`src/rtl/stack_exec_seq_if.sv`:
```
`default_nettype none
// +--------------------------------------------------------------------------+
// | stack_exec_seq_if                                                         |
// | Command handshake and completion bundle for the stack execute sequencer.  |
// | Revision: 1.0                                                             |
// +--------------------------------------------------------------------------+
interface stack_exec_seq_if #(
  parameter int DW = 8
);
  logic          cmd_valid;
  logic          cmd_ready;
  logic [2:0]    cmd_op;
  logic [DW-1:0] cmd_imm;
  logic          done;
  logic          err;
  logic          err_ovf;
  logic [DW-1:0] result;

  modport master (
    output cmd_valid, cmd_op, cmd_imm,
    input  cmd_ready, done, err, err_ovf, result
  );

  modport slave (
    input  cmd_valid, cmd_op, cmd_imm,
    output cmd_ready, done, err, err_ovf, result
  );
endinterface
`default_nettype wire

```
`src/rtl/stack_exec_seq.sv`:
```
`default_nettype none
// +--------------------------------------------------------------------------+
// | stack_exec_seq                                                            |
// | Sole master of the data stack: pops operands, runs the ALU, pushes the    |
// | result back and guards against under/overflow. Optional Z/C flags are     |
// | built when STACK_EXEC_SEQ_FLAGS_EN is defined.                            |
// | Revision: 1.0                                                             |
// +--------------------------------------------------------------------------+
module stack_exec_seq #(
  parameter int DW    = 8,
  parameter int DEPTH = 256
) (
  input  wire                    clk,
  input  wire                    rst,
  stack_exec_seq_if.slave        cmd,
  output logic                   stk_push,
  output logic                   stk_pop,
  output logic                   stk_tos,
  output logic [DW-1:0]          stk_d_in,
  input  wire  [DW-1:0]          stk_d_out,
  output logic [$clog2(DEPTH):0] depth
`ifdef STACK_EXEC_SEQ_FLAGS_EN
  ,
  output logic                   flag_z,
  output logic                   flag_c
`endif
);

  localparam int AW = $clog2(DEPTH) + 1;

  localparam logic [AW-1:0] c_full = AW'(DEPTH);
  localparam logic [AW-1:0] c_one  = AW'(1);
  localparam logic [AW-1:0] c_two  = AW'(2);

  localparam logic [2:0] c_op_push = 3'b000;
  localparam logic [2:0] c_op_pop  = 3'b001;
  localparam logic [2:0] c_op_add  = 3'b010;
  localparam logic [2:0] c_op_sub  = 3'b011;
  localparam logic [2:0] c_op_and  = 3'b100;
  localparam logic [2:0] c_op_or   = 3'b101;
  localparam logic [2:0] c_op_not  = 3'b110;
  localparam logic [2:0] c_op_dup  = 3'b111;

  typedef enum logic [2:0] {
    S_IDLE = 3'd0,
    S_POPA = 3'd1,
    S_POPB = 3'd2,
    S_TOSA = 3'd3,
    S_EXEC = 3'd4,
    S_WB   = 3'd5,
    S_ERR  = 3'd6
  } state_t;

  state_t        state_q, state_d;
  logic [2:0]    op_q, op_d;
  logic [DW-1:0] imm_q, imm_d;
  logic [DW-1:0] opa_q, opa_d;
  logic [DW-1:0] result_q, result_d;
  logic [AW-1:0] depth_q, depth_d;
  logic          ovf_q, ovf_d;

  logic          w_ready;
  logic          w_done;
  logic          w_err;
  logic          w_err_ovf;

  // Legality of the incoming command against the pre-command occupancy
  logic          w_need1;
  logic          w_need2;
  logic          w_need_room;
  logic          w_udf;
  logic          w_ovf;

  always_comb begin
    w_need1     = (cmd.cmd_op == c_op_pop) || (cmd.cmd_op == c_op_not) ||
                  (cmd.cmd_op == c_op_dup);
    w_need2     = (cmd.cmd_op == c_op_add) || (cmd.cmd_op == c_op_sub) ||
                  (cmd.cmd_op == c_op_and) || (cmd.cmd_op == c_op_or);
    w_need_room = (cmd.cmd_op == c_op_push) || (cmd.cmd_op == c_op_dup);
    w_udf       = (w_need1 && (depth_q == '0)) || (w_need2 && (depth_q < c_two));
    w_ovf       = w_need_room && (depth_q == c_full);
  end

  logic w_op_binary;
  assign w_op_binary = (op_q == c_op_add) || (op_q == c_op_sub) ||
                       (op_q == c_op_and) || (op_q == c_op_or);

  // ALU: x is the freshly read stack word, opA the earlier-popped top
  logic [DW:0]   w_wide;
  logic [DW-1:0] w_alu;
  logic          w_carry;

  always_comb begin
    w_wide  = '0;
    w_alu   = stk_d_out;
    w_carry = 1'b0;
    case (op_q)
      c_op_add: begin
        w_wide  = {1'b0, stk_d_out} + {1'b0, opa_q};
        w_alu   = w_wide[DW-1:0];
        w_carry = w_wide[DW];
      end
      c_op_sub: begin
        w_wide  = {1'b0, stk_d_out} - {1'b0, opa_q};
        w_alu   = w_wide[DW-1:0];
        w_carry = w_wide[DW];
      end
      c_op_and: w_alu = stk_d_out & opa_q;
      c_op_or:  w_alu = stk_d_out | opa_q;
      c_op_not: w_alu = ~stk_d_out;
      default:  w_alu = stk_d_out;
    endcase
  end

  always_comb begin
    state_d   = state_q;
    op_d      = op_q;
    imm_d     = imm_q;
    opa_d     = opa_q;
    result_d  = result_q;
    depth_d   = depth_q;
    ovf_d     = ovf_q;
    w_ready   = 1'b0;
    w_done    = 1'b0;
    w_err     = 1'b0;
    w_err_ovf = 1'b0;
    stk_push  = 1'b0;
    stk_pop   = 1'b0;
    stk_tos   = 1'b0;
    stk_d_in  = '0;

    case (state_q)
      S_IDLE: begin
        w_ready = 1'b1;
        if (cmd.cmd_valid) begin
          op_d  = cmd.cmd_op;
          imm_d = cmd.cmd_imm;
          if (w_udf || w_ovf) begin
            ovf_d   = w_ovf && !w_udf;
            state_d = S_ERR;
          end else if (cmd.cmd_op == c_op_push) begin
            state_d = S_WB;
          end else if (cmd.cmd_op == c_op_dup) begin
            state_d = S_TOSA;
          end else begin
            state_d = S_POPA;
          end
        end
      end

      S_POPA: begin
        stk_pop = 1'b1;
        depth_d = depth_q - c_one;
        state_d = w_op_binary ? S_POPB : S_EXEC;
      end

      // The word popped in POPA has landed on stk_d_out: it is the old top
      S_POPB: begin
        stk_pop = 1'b1;
        depth_d = depth_q - c_one;
        opa_d   = stk_d_out;
        state_d = S_EXEC;
      end

      S_TOSA: begin
        stk_tos = 1'b1;
        state_d = S_EXEC;
      end

      S_EXEC: begin
        result_d = w_alu;
        state_d  = S_WB;
      end

      S_WB: begin
        w_done = 1'b1;
        if (op_q == c_op_push) begin
          result_d = imm_q;
          stk_push = 1'b1;
          stk_d_in = imm_q;
          depth_d  = depth_q + c_one;
        end else if (op_q != c_op_pop) begin
          stk_push = 1'b1;
          stk_d_in = result_q;
          depth_d  = depth_q + c_one;
        end
        state_d = S_IDLE;
      end

      S_ERR: begin
        w_done    = 1'b1;
        w_err     = 1'b1;
        w_err_ovf = ovf_q;
        state_d   = S_IDLE;
      end

      default: state_d = S_IDLE;
    endcase
  end

  always_ff @(posedge clk or posedge rst) begin
    if (rst) begin
      state_q  <= S_IDLE;
      op_q     <= '0;
      imm_q    <= '0;
      opa_q    <= '0;
      result_q <= '0;
      depth_q  <= '0;
      ovf_q    <= 1'b0;
    end else begin
      state_q  <= state_d;
      op_q     <= op_d;
      imm_q    <= imm_d;
      opa_q    <= opa_d;
      result_q <= result_d;
      depth_q  <= depth_d;
      ovf_q    <= ovf_d;
    end
  end

  assign cmd.cmd_ready = w_ready;
  assign cmd.done      = w_done;
  assign cmd.err       = w_err;
  assign cmd.err_ovf   = w_err_ovf;
  assign cmd.result    = result_q;
  assign depth         = depth_q;

`ifdef STACK_EXEC_SEQ_FLAGS_EN
  logic flag_z_q, flag_z_d;
  logic flag_c_q, flag_c_d;

  // Flags only move with a computed result; PUSH and rejected commands never reach EXEC
  always_comb begin
    flag_z_d = flag_z_q;
    flag_c_d = flag_c_q;
    if (state_q == S_EXEC) begin
      flag_z_d = (w_alu == '0);
      flag_c_d = w_carry;
    end
  end

  always_ff @(posedge clk or posedge rst) begin
    if (rst) begin
      flag_z_q <= 1'b0;
      flag_c_q <= 1'b0;
    end else begin
      flag_z_q <= flag_z_d;
      flag_c_q <= flag_c_d;
    end
  end

  assign flag_z = flag_z_q;
  assign flag_c = flag_c_q;
`else
  logic w_unused_carry;
  assign w_unused_carry = w_carry;
`endif

endmodule
`default_nettype wire

```
`src/flat_wrapper.sv`:
```
// flat-port wrapper written by rule: the top's interface ports become plain ports
module stack_exec_seq_flat 
#(
  parameter int DW    = 8,
  parameter int DEPTH = 256
)
  (clk, rst, stk_push, stk_pop, stk_tos, stk_d_in, stk_d_out, depth, cmd_cmd_valid, cmd_cmd_op, cmd_cmd_imm, cmd_cmd_ready, cmd_done, cmd_err, cmd_err_ovf, cmd_result);
  stack_exec_seq_if #(.DW(DW)) cmd_i ();
  input  wire clk;
  input  wire rst;
  output logic stk_push;
  output logic stk_pop;
  output logic stk_tos;
  output logic [DW-1:0] stk_d_in;
  input  wire  [DW-1:0] stk_d_out;
  output logic [$clog2(DEPTH):0] depth;
  input wire logic [$bits(cmd_i.cmd_valid)-1:0] cmd_cmd_valid;
  input wire logic [$bits(cmd_i.cmd_op)-1:0] cmd_cmd_op;
  input wire logic [$bits(cmd_i.cmd_imm)-1:0] cmd_cmd_imm;
  output wire logic [$bits(cmd_i.cmd_ready)-1:0] cmd_cmd_ready;
  output wire logic [$bits(cmd_i.done)-1:0] cmd_done;
  output wire logic [$bits(cmd_i.err)-1:0] cmd_err;
  output wire logic [$bits(cmd_i.err_ovf)-1:0] cmd_err_ovf;
  output wire logic [$bits(cmd_i.result)-1:0] cmd_result;
  assign cmd_i.cmd_valid = cmd_cmd_valid;
  assign cmd_i.cmd_op = cmd_cmd_op;
  assign cmd_i.cmd_imm = cmd_cmd_imm;
  assign cmd_cmd_ready = cmd_i.cmd_ready;
  assign cmd_done = cmd_i.done;
  assign cmd_err = cmd_i.err;
  assign cmd_err_ovf = cmd_i.err_ovf;
  assign cmd_result = cmd_i.result;
  stack_exec_seq #(.DW(DW), .DEPTH(DEPTH)) u_core (.clk(clk), .rst(rst), .cmd(cmd_i), .stk_push(stk_push), .stk_pop(stk_pop), .stk_tos(stk_tos), .stk_d_in(stk_d_in), .stk_d_out(stk_d_out), .depth(depth));
endmodule
```
`config.mk`:
```
export PLATFORM = asap7
export DESIGN_NAME = stack_exec_seq_flat
export DESIGN_NICKNAME = d
export VERILOG_FILES = /design/src/rtl/stack_exec_seq_if.sv /design/src/rtl/stack_exec_seq.sv /design/src/flat_wrapper.sv
export SDC_FILE = /design/constraint.sdc
export NUM_CORES = 1
export LEC_CHECK = 0
export BUFFER_PORTS_ARGS = -buffer_cell BUFx2_ASAP7_75t_R
export CAP_MARGIN = 10
export CORE_MARGIN = 3
export CORE_UTILIZATION = 53
export CORNER = TC
export CTS_CLUSTER_DIAMETER = 5
export DETAILED_ROUTE_END_ITERATION = 12
export PLACE_DENSITY_LB_ADDON = 0.15
export SLEW_MARGIN = 20
export SYNTH_ARGS = -nofsm -noshare
export SYNTH_HDL_FRONTEND = slang
export SYNTH_SLANG_ARGS = --single-unit
```
`constraint.sdc`:
```
# times in ps, capacitances in fF
create_clock -name clk -period 370 [get_ports clk]
set_input_delay 18.5 -clock clk [delete_from_list [all_inputs] [get_ports clk]]
set_output_delay 18.5 -clock clk [all_outputs]
set_load 2 [all_outputs]
```
`asap7_excerpts/config.mk`:
```
# Excerpt of asap7/config.mk
# The design's config.mk overrides what is set with ?=.
export DONT_USE_CELLS          = *x1p*_ASAP7* *xp*_ASAP7*
export DONT_USE_CELLS          += SDF* ICG*
export MIN_ROUTING_LAYER       ?= M2
export MIN_CLK_ROUTING_LAYER   ?= M4
export MAX_ROUTING_LAYER       ?= M7
```
`asap7_excerpts/tech.lef`:
```
# Excerpt of asap7/lef/asap7_tech_1x_201209.lef
LAYER M2
  TYPE ROUTING ;
  DIRECTION HORIZONTAL ;
  WIDTH 0.018 ;
  PITCH 0.045 0.036 ;
END M2
LAYER M3
  TYPE ROUTING ;
  DIRECTION VERTICAL ;
  PITCH 0.036 ;
  WIDTH 0.018 ;
END M3
LAYER M4
  TYPE ROUTING ;
  DIRECTION HORIZONTAL ;
  PITCH 0.048 ;
  WIDTH 0.024 ;
END M4
LAYER M5
  TYPE ROUTING ;
  DIRECTION VERTICAL ;
  PITCH 0.048 ;
  WIDTH 0.024 ;
END M5
LAYER M6
  TYPE ROUTING ;
  DIRECTION HORIZONTAL ;
  PITCH 0.064 ;
  WIDTH 0.032 ;
END M6
LAYER M7
  TYPE ROUTING ;
  DIRECTION VERTICAL ;
  PITCH 0.064 ;
  WIDTH 0.032 ;
  TYPE ROUTING ;
  DIRECTION VERTICAL ;
END M7
# Excerpt of asap7/lef/asap7sc7p5t_28_R_1x_220121a.lef
SITE asap7sc7p5t
  CLASS CORE ;
  SIZE 0.054 BY 0.270 ;
END asap7sc7p5t
```
`asap7_excerpts/setRC.tcl`:
```
# Excerpt of asap7/setRC.tcl
# kohm/um and fF/um, for estimates until the routed wires are extracted.
set_layer_rc -layer M2 -resistance 4.62311E-02 -capacitance 1.84542E-01
set_layer_rc -layer M3 -resistance 3.63251E-02 -capacitance 1.53955E-01
set_layer_rc -layer M4 -resistance 2.03083E-02 -capacitance 1.89434E-01
set_layer_rc -layer M5 -resistance 1.93005E-02 -capacitance 1.71593E-01
set_layer_rc -layer M6 -resistance 1.18619E-02 -capacitance 1.76146E-01
set_layer_rc -layer M7 -resistance 1.25311E-02 -capacitance 1.47030E-01
set_wire_rc -signal -resistance 3.23151E-02 -capacitance 1.73323E-01
set_wire_rc -clock -resistance 5.13971E-02 -capacitance 1.44549E-01
```
`asap7_excerpts/cells.lib`:
```
/* Parts of the Liberty data used for synthesis and timing (excerpt, values as in the source). It
   holds, for a selection of cell families, the type with the most instances after synthesis. Some
   cells of the worst setup path after synthesis are included. Delay tables are given for some arcs
   of that path. All files have the units and conditions of the first. Everything else is left out.
   */
/* asap7/lib/NLDM/asap7sc7p5t_AO_RVT_TT_nldm_211120.lib.gz */
library (asap7sc7p5t_AO_RVT_TT_nldm_211120) {
  delay_model : table_lookup;
  capacitive_load_unit (1,ff);
  leakage_power_unit : "1pW";
  time_unit : "1ps";
  voltage_unit : "1V";
  input_threshold_pct_fall : 50;
  input_threshold_pct_rise : 50;
  nom_temperature : 25;
  nom_voltage : 0.7;
  output_threshold_pct_fall : 50;
  output_threshold_pct_rise : 50;
  slew_lower_threshold_pct_fall : 10;
  slew_lower_threshold_pct_rise : 10;
  slew_upper_threshold_pct_fall : 90;
  slew_upper_threshold_pct_rise : 90;
  operating_conditions (PVT_0P7V_25C) {
    process : 1;
    temperature : 25;
    voltage : 0.7;
  }
  lu_table_template (delay_template_7x7_x1) {
    variable_1 : input_net_transition;
    variable_2 : total_output_net_capacitance;
  }
  cell (AO21x1_ASAP7_75t_R) {
    area : 0.08748;
    pin (Y) {
      direction : output;
      function : "(A1 * A2) + (B)";
      max_capacitance : 46.08;
      timing () {
        related_pin : "A2";
        timing_sense : positive_unate;
        timing_type : combinational;
        cell_rise (delay_template_7x7_x1) {
          index_1 ("5, 10, 20, 40, 80, 160, 320");
          index_2 ("0.72, 1.44, 2.88, 5.76, 11.52, 23.04, 46.08");
          values ( \
            "16.8038, 20.1051, 26.1078, 37.6107, 60.3662, 105.754, 196.461", \
            "18.3292, 21.6238, 27.6304, 39.1432, 61.905, 107.305, 198.041", \
            "21.2231, 24.5057, 30.5382, 42.0399, 64.8235, 110.225, 200.943", \
            "25.2341, 28.6033, 34.7902, 46.37, 69.168, 114.581, 205.303", \
            "30.7877, 34.2057, 40.339, 51.9906, 75.0325, 120.461, 211.18", \
            "38.0617, 41.5957, 47.7751, 59.34, 82.2048, 127.989, 218.891", \
            "47.2921, 51.3045, 57.6855, 69.2553, 92.0466, 137.555, 229.176" \
          );
        }
      }
    }
    pin (A1) {
      direction : input;
      capacitance : 0.556025;
      rise_capacitance : 0.556025;
      fall_capacitance : 0.547479;
    }
    pin (A2) {
      direction : input;
      capacitance : 0.57002;
      rise_capacitance : 0.57002;
      fall_capacitance : 0.56961;
    }
    pin (B) {
      direction : input;
      capacitance : 0.570737;
      rise_capacitance : 0.56451;
      fall_capacitance : 0.570737;
    }
  }
}
/* asap7/lib/NLDM/asap7sc7p5t_INVBUF_RVT_TT_nldm_220122.lib.gz */
library (asap7sc7p5t_INVBUF_RVT_TT_nldm_211120) {
  cell (INVx1_ASAP7_75t_R) {
    area : 0.04374;
    leakage_power () {
      value : 51.1588;
    }
    pin (Y) {
      direction : output;
      function : "!A";
      max_capacitance : 46.08;
    }
    pin (A) {
      direction : input;
      capacitance : 0.619928;
      rise_capacitance : 0.619928;
      fall_capacitance : 0.619647;
    }
  }
}
/* asap7/lib/NLDM/asap7sc7p5t_OA_RVT_TT_nldm_211120.lib.gz */
library (asap7sc7p5t_OA_RVT_TT_nldm_211120) {
  cell (OA21x2_ASAP7_75t_R) {
    area : 0.10206;
    leakage_power () {
      value : 177.822;
    }
    pin (Y) {
      direction : output;
      function : "(A1 * B) + (A2 * B)";
      max_capacitance : 92.16;
    }
    pin (A1) {
      direction : input;
      capacitance : 0.554684;
      rise_capacitance : 0.547145;
      fall_capacitance : 0.554684;
    }
    pin (A2) {
      direction : input;
      capacitance : 0.584891;
      rise_capacitance : 0.583924;
      fall_capacitance : 0.584891;
    }
    pin (B) {
      direction : input;
      capacitance : 0.572654;
      rise_capacitance : 0.572654;
      fall_capacitance : 0.565111;
    }
  }
}
/* asap7/lib/NLDM/asap7sc7p5t_SEQ_RVT_TT_nldm_220123.lib */
library (asap7sc7p5t_SEQ_RVT_TT_nldm_220123) {
  lu_table_template (delay_template_7x7) {
    variable_1 : input_net_transition;
    variable_2 : total_output_net_capacitance;
  }
  cell (DFFASRHQNx1_ASAP7_75t_R) {
    area : 0.37908;
    leakage_power () {
      value : 288.555;
    }
    pin (QN) {
      direction : output;
      function : "IQN";
      max_capacitance : 46.08;
      timing () {
        related_pin : "CLK";
        timing_sense : non_unate;
        timing_type : rising_edge;
        cell_fall (delay_template_7x7) {
          index_1 ("5, 10, 20, 40, 80, 160, 320");
          index_2 ("0.72, 1.44, 2.88, 5.76, 11.52, 23.04, 46.08");
          values ( \
            "52.3163, 58.133, 67.2161, 80.6453, 102.26, 141.037, 216.121", \
            "54.0278, 59.8579, 68.9454, 82.3745, 103.994, 142.767, 217.848", \
            "57.3852, 63.2169, 72.3062, 85.7377, 107.359, 146.133, 221.215", \
            "63.0432, 68.8819, 77.9739, 91.4094, 113.046, 151.79, 226.828", \
            "71.2421, 77.1001, 86.1947, 99.6339, 121.274, 160.028, 235.072", \
            "82.509, 88.3227, 97.4044, 110.844, 132.466, 171.227, 246.26", \
            "97.6352, 103.419, 112.47, 125.896, 147.549, 186.348, 261.403" \
          );
        }
      }
    }
    pin (CLK) {
      direction : input;
      capacitance : 0.462899;
      rise_capacitance : 0.462899;
      fall_capacitance : 0.461096;
    }
    pin (D) {
      direction : input;
      capacitance : 0.561679;
      rise_capacitance : 0.561679;
      fall_capacitance : 0.558755;
    }
    pin (RESETN) {
      direction : input;
      capacitance : 0.73979;
      rise_capacitance : 0.73979;
      fall_capacitance : 0.737324;
    }
    pin (SETN) {
      direction : input;
      capacitance : 1.07945;
      rise_capacitance : 1.07724;
      fall_capacitance : 1.07945;
    }
    ff (IQN,IQNN) {
      clear : "!SETN";
      clocked_on : "CLK";
      next_state : "!D";
      preset : "!RESETN";
    }
  }
}
/* asap7/lib/NLDM/asap7sc7p5t_SIMPLE_RVT_TT_nldm_211120.lib.gz */
library (asap7sc7p5t_SIMPLE_RVT_TT_nldm_211120) {
  cell (NAND2x1_ASAP7_75t_R) {
    area : 0.08748;
    leakage_power () {
      value : 91.2355;
    }
    pin (Y) {
      direction : output;
      function : "(!A) + (!B)";
      max_capacitance : 46.08;
    }
    pin (A) {
      direction : input;
      capacitance : 0.990183;
      rise_capacitance : 0.990183;
      fall_capacitance : 0.953971;
    }
    pin (B) {
      direction : input;
      capacitance : 0.990331;
      rise_capacitance : 0.988843;
      fall_capacitance : 0.990331;
    }
  }
}
```
==> Word-level counts from Yosys, hierarchy flattened <==
Index checks and enable logic that the tools add are counted.
{ "word_totals": {"register_bits": 40, "inputBits": 22, "out_inout_bits": 32} }
{ "op_classes": {"bitwise": 3, "mux": 24, "n_addsub": 4, "n_eq_ne": 23, "n_reduce_logical": 29, "n_lt_le_gt_ge": 1} }
{ "ops": {"columns": ["operator", "count"], "rows": [
  ["one-hot mux 8 bit (5 select lines)", 1],
  ["two-way mux 8 bit", 4],
  ["equality test 3 bit (second input constant)", 10],
  ["equality test 3 x 2 -> 1 bit (second input constant)", 6],
  ["two-way mux 9 bit", 2],
  ["one-hot mux 9 bit (2 select lines)", 1],
  ["one-hot mux 8 bit (2 select lines)", 1],
  ["two-way mux 3 bit", 4],
  ["one-hot mux 3 bit (4 select lines)", 1],
  ["logical OR 1 bit", 11],
  ["adder 9 x 1 -> 9 bit (second input constant)", 1],
  ["equality test 9 bit (second input constant)", 1],
  ["zero test 3 bit", 3],
  ["zero test 9 bit", 1],
  ["< comparator 9 x 2 -> 1 bit (second input constant)", 1],
  ["two-way mux 1 bit", 9],
  ["subtractor 9 x 1 -> 9 bit (second input constant)", 1],
  ["adder 8 bit", 1],
  ["AND 8 bit", 1],
  ["inverter 8 bit", 1],
  ["OR 8 bit", 1],
  ["subtractor 8 bit", 1],
  ["equality test 3 x 1 -> 1 bit (second input constant)", 2],
  ["!= test 3 x 1 -> 1 bit (second input constant)", 2],
  ["9 further kinds", 17]
]} }

==> Logic depth before layout (Yosys ltp) <==
{ "depth": {"ltp_word": 10, "ltp_mapped": 12} }

==> Worst setup path after synthesis <==
Ideal clock, no wire load.
{ "synth_timing": {"kind": "reg-to-reg", "startpoint": "register u_core.state_q[1]", "endpoint": "register u_core.depth_q[7] (netlist: u_core.depth[7])", "required_ps": 361.4, "setup_ps": 8.6, "stages_incl_launch_ff": 12, "arrival_ps": 399.5, "synth_period_minus_slack_ps": 408.1, "setup_slack_ps": -38.1, "cell_sequence": "DFFASRHQNx1 > BUFx2 > XOR2x2 > NAND2x1 > INVx1 > FAx1 > INVx1 > FAx1 > OR5x1 > INVx1 > AO21x1 > XNOR2x2"} }
{ "synth_via": {"elab_chain_len": 4} }
{ "synth_rtl": {"columns": ["element", "line_no", "text"], "rows": [
  ["from (decl)", "stack_exec_seq.sv:54", "state_t state_q, state_d;"],
  ["from (signal assigned)", "stack_exec_seq.sv:211", "state_q <= state_d;"],
  ["equality test 3 x 1 -> 1 bit or equality test 3 x 2 -> 1 bit (tied branches)", "stack_exec_seq.sv:132", "case (state_q)"],
  ["OR reduction 2 bit (no source line)", null, null],
  ["nonzero test 2 bit (no source line)", null, null],
  ["AND reduction 2 bit (no source line)", null, null],
  ["to (signal assigned)", "stack_exec_seq.sv:216", "depth_q <= depth_d;"],
  ["to (decl)", "stack_exec_seq.sv:59", "logic [AW-1:0] depth_q, depth_d;"]
]} }
Several ways; a longest one is shown, not always the timed one.
A chain may end at the register's enable or synchronous reset.

==> Worst setup path after layout <==
{ "layout_timing": {"startpoint": "register u_core.op_q[2]", "endpoint": "register u_core.result_q[6] (netlist: u_core.cmd.result[6])"} }
{ "layout_via": {"elab_chain_len": 3} }
{ "layout_rtl": {"columns": ["element", "line_no", "text"], "rows": [
  ["from (decl)", "stack_exec_seq.sv:55", "logic [2:0] op_q, op_d;"],
  ["from (signal assigned)", "stack_exec_seq.sv:212", "op_q <= op_d;"],
  ["equality test 3 bit, or another cell as far along", "stack_exec_seq.sv:97", "case (op_q)"],
  ["one-hot mux 8 bit (5 select lines) or != test 2 x 1 -> 1 bit (tied branches)", null, null],
  ["one-hot mux 8 bit (2 select lines) or AND reduction 2 bit (tied branches)", null, null],
  ["to (signal assigned)", "stack_exec_seq.sv:215", "result_q <= result_d;"],
  ["to (decl)", "stack_exec_seq.sv:58", "logic [DW-1:0] result_q, result_d;"]
]} }
Several ways; a longest one is shown, not always the timed one.

==> The excerpt's cells in the synthesized netlist <==
{ "synth_cells_by_type": {"columns": ["cell_type", "count", "area_um2"], "rows": [
  ["INVx1", 51, 2.231],
  ["OA21x2", 41, 4.184],
  ["DFFASRHQNx1", 40, 15.163],
  ["NAND2x1", 32, 2.799],
  ["AO21x1", 25, 2.187],
  ["types not in the excerpt (33)", 183, 21.039],
  ["all cells", 372, 47.604]
]} }

==> Cell delays on the worst setup path before layout <==
Ideal clock, no wire load.
{ "synth_launch": {"kind": "reg-to-reg", "launch_clock_arrival_ps": 0.0} }
{ "synth_path_arcs": {"columns": ["cell_type", "arc", "edge_in_out", "input_transition_ps", "load_cap_fF", "arc_delay_ps"], "rows": [
  ["DFFASRHQNx1", "CLK -> QN", "rise -> fall", 0.0, 0.53, 49.1],
  ["BUFx2", "A -> Y", "fall -> fall", 19.5, 6.10, 32.4],
  ["XOR2x2", "A -> Y", "fall -> rise", 24.8, 0.99, 37.1],
  ["NAND2x1", "B -> Y", "rise -> fall", 11.5, 2.75, 14.5],
  ["INVx1", "A -> Y", "fall -> rise", 22.5, 8.87, 45.6],
  ["FAx1", "A -> CON", "rise -> fall", 80.0, 2.83, 44.2],
  ["INVx1", "A -> Y", "fall -> rise", 56.6, 1.49, 24.1],
  ["FAx1", "CI -> CON", "rise -> fall", 27.7, 3.13, 35.6],
  ["OR5x1", "E -> Y", "fall -> fall", 59.8, 0.62, 53.4],
  ["INVx1", "A -> Y", "fall -> rise", 15.7, 0.57, 9.7],
  ["AO21x1", "A2 -> Y", "rise -> rise", 10.3, 0.94, 19.4],
  ["XNOR2x2", "B -> Y", "rise -> fall", 13.3, 0.56, 34.3]
]} }
{ "synth_path_end": {"arrival_ps": 399.5, "required_ps": 361.4, "setup_slack_ps": -38.1} }

==> impl_metrics.csv <==
group,metric,value,unit
sta,period_share,101,%
layout,syn_to_final_growth,24.3,%
synthesis,yosys.area_share.xor_xnor,8.76,%
sta,slew_headroom,51.4,%
sta,fin_skew,6.63,ps
global_route,grt_max_degree,41,
floorplan,die_area,240,sq um
layout,insertedDiodeCount,0,
sta,worst_pin_slew,156,ps
layout,register_area,15.2,sq um
synthesis,yosys-top-cells-area,"DFFASRHQNx1 (32%), OA21x2 (8.8%), XNOR2x2 (6.4%)",
setup_path,worstSetupPathType,"reg -> reg",
synthesis,synthAdderAreaFrac,3.22,%
sta,layout_setup_ws,-2.20,ps
global_route,grt_first_pass_wirelength,1720,um
synthesis,syn_area,47.6,sq um
floorplan,die_y,15.5,um
sta,rsz0062_at_grt,"yes",
floorplan,core_area,86.8,sq um
layout,finalNetCount,536,
floorplan,row_count,34,
flow_run,maxCapViolations,0,
detailed_routing,vias,3860,
detailed_routing,drt-total-wl,1090,um
clocking,cts_tree,"done",
synthesis,synth_flop_cell,"DFFASRHQNx1",
detailed_routing,drt_first_iter_violations,63,
synthesis,async_flop_share,100,%
synthesis,yosysTopAreaCell,"DFFASRHQNx1",
run_status,violations,"setup timing",
synthesis,ys_types,38,
hold_path,min_to,"u_core.op_q[2]",
run_status,status,"finished, violations left",
layout,postLayoutCellArea,59.2,sq um
hold_path,hold_depth,3,
power,leakagePower,41.8,nW
clocking,clock_sinks,40,
clocking,clk_latency,56,ps
clocking,clockRootBuffer,"BUFx2",
floorplan,die_w,15.5,um
synthesis,syn_area_per_cell,0.128,sq um
detailed_routing,routed_via_density,6.66,
setup_path,endpoint_kind,"register",
placement,hpwl,872,um
hold_path,hp-start,"cmd_cmd_op[2]",
sta,finalCriticalPeriod,372,ps
clocking,cts.reportedPaths.clkPinSlew,39,ps
placement,io_buffers,53,
synthesis,synthCells,372,
placement,dp_cells,534,
layout,multi_input_area,28.3,sq um
detailed_routing,wl_per_cell,1.88,um
detailed_routing,postRouteAntennaNets,0,
setup_path,r2r_start,"u_core.op_q[2]",
power,p_per_area,23100,nW/um^2
setup_path,worstRegToRegCells,10,
synthesis,synth_top_cell_area_share,31.9,%
synthesis,synth-seq-cells,40,
synthesis,seq_area_frac_synth,31.9,%
clocking,h-tree-depth,2,
sta,holdWs,5.78,ps
floorplan,io_pins,54,
setup_path,reg2reg_to,"u_core.cmd.result[6]",
global_route,first_global_vias,3564,
layout,drive_above_1_share,45.7,%
floorplan,start_util,54.9,%
synthesis,synth_commonest_cells,"INVx1 (51), OA21x2 (41), DFFASRHQNx1 (40)",
setup_path,cp.required,423,ps
power,ir_worst_vdd,5.48,mV
clocking,clockBufferDepth,2,
clocking,numCtsBuffers,5,
placement,place_congestion,0.546,
sta,max_freq,2.69,GHz
synthesis,yosys.area_share.simple,19.4,%
synthesis,synth_comb_area_leader,"compound AO/OA/AOI/OAI gates",
setup_path,critPathLaunchType,"register",
setup_path,arrival,425,ps
power,total_power,1.37,mW
global_route,globalRouteOverflowTotal,0,
layout,fin_cells,580,
hold_path,hp-class,"in -> reg",
synthesis,ys_warn_count,1,
global_route,grt_util_all_layers,5.36,%
sta,finalMaxSlewViolations,0,
sta,finalHoldViolCount,0,
sta,finalSetupViolations,3,
detailed_routing,dr.pass1.iters,4,
setup_path,crit_fanout,4,
synthesis,synth_compound_area_share,27.7,%
placement,place_area,55.6,sq um
setup_path,r2r_slack,-2,ps
layout,fillers,495,
detailed_routing,drc_errors,0,
synthesis,synth_most_common_cell,"INVx1",
[repair_timing]
item                                   4_1_cts  5_1_grt
gates resized for setup                      0        0
setup endpoints to repair                    3        4
hold buffers                                33        2
setup buffers                                2        1
cloned                                       0        0
pin swaps                                   12        2
endpoints found under the hold margin       46        2
[metal layers]
metal,routed length (um),track usage (%),share of wire (%)
M3,515,10.5,47
M4,111,1.92,10
M2,421,12.1,39
M6,0,0,0
M5,39,1.48,3.6
M7,0,0,0
[metrics by stage]
step	TNS, ps	utilization [%]	worst slack, ps
2_1_floorplan	-7.36	-	-4.70
3_3_place_gp	0	64.1	5.25
3_5_place_dp	0	64.1	0.712
4_1_cts	-2.91	67.9	-2.25
5_1_grt	-37.6	68.2	-13.5
6_report	-3.41	68.2	-2.20
[area by class of cell]
cell class	count	share of cell area [%]
tie cells	40	2.96
repair buffers	116	15.0
inverters	52	4.02
clock buffers	6	0.912
clock inverters	2	0.296
multi-input cells	256	47.9
well taps	68	3.35
flip-flops and latches	40	25.6
[cells in the final DEF (no fill, tap or decap), types with 2 or more instances in the layout]
master       instances
XOR2x2               7
OA21x2              41
AO221x1              7
FAx1                 3
XNOR2x2             19
NAND2x1             31
OA22x2               5
INVx1               49
AOI22x1              3
INVx3                2
OA211x2             13
OAI21x1              7
AND3x1              12
BUFx3               28
AO21x1              25
DFFASRHQNx1         40
AO32x1               2
AND5x1               2
MAJx2                7
OR3x1               15
AND2x2               8
INVx5                2
OR4x1                2
OR5x1                4
AOI21x1              7
BUFx2               93
NOR2x1              18
AND4x1               7
AO22x1               2
TIEHIx1             40
[worst max path at each step]
stage	depth (start not counted)	from	slack, ps	end
floorplan	12	u_core.op_q[2]	-5	u_core.cmd.result[6]
global placement	10	u_core.op_q[2]	5	u_core.cmd.result[6]
detailed placement	10	u_core.op_q[2]	0.7	u_core.cmd.result[6]
CTS	10	u_core.op_q[2]	-2	u_core.cmd.result[6]
global route	10	u_core.op_q[2]	-14	u_core.cmd.result[6]
finish	10	u_core.op_q[2]	-2	u_core.cmd.result[6]
[registers in the layout, indices dropped and copies added (netlist names)]
register	count
u_core.depth	9
u_core.cmd.result	8
u_core.imm_q	8
u_core.opa_q	8
u_core.op_q	3
u_core.state_q	3
u_core.ovf_q	1
[logic make-up (layout without fill, tap and decap cells)]
group,Yosys count,in the layout
AO/OA/AOI/OAI,118,118
AND/OR/NAND/NOR,102,102
buffers and inverters,75,176
flip-flops,40,40
XOR/XNOR,26,26
adder cells (fa/ha/maj),10,10
other,1,40
[worst max-delay path: stages (launching register included)]
cell and delay, ps:
DFFASRHQNx1 87, INVx5 14, OR4x1 36, OA211x2 42, FAx1 30, MAJx2 32, MAJx2 26, MAJx2 26
MAJx2 22, XNOR2x2 34, AO21x1 20
[report_power, final]
group          internal, mW  switching (mW)
clock                0.0257          0.0445
sequential            0.227          0.0738
combinational         0.529           0.468
(Power assumes the default switching activity.)
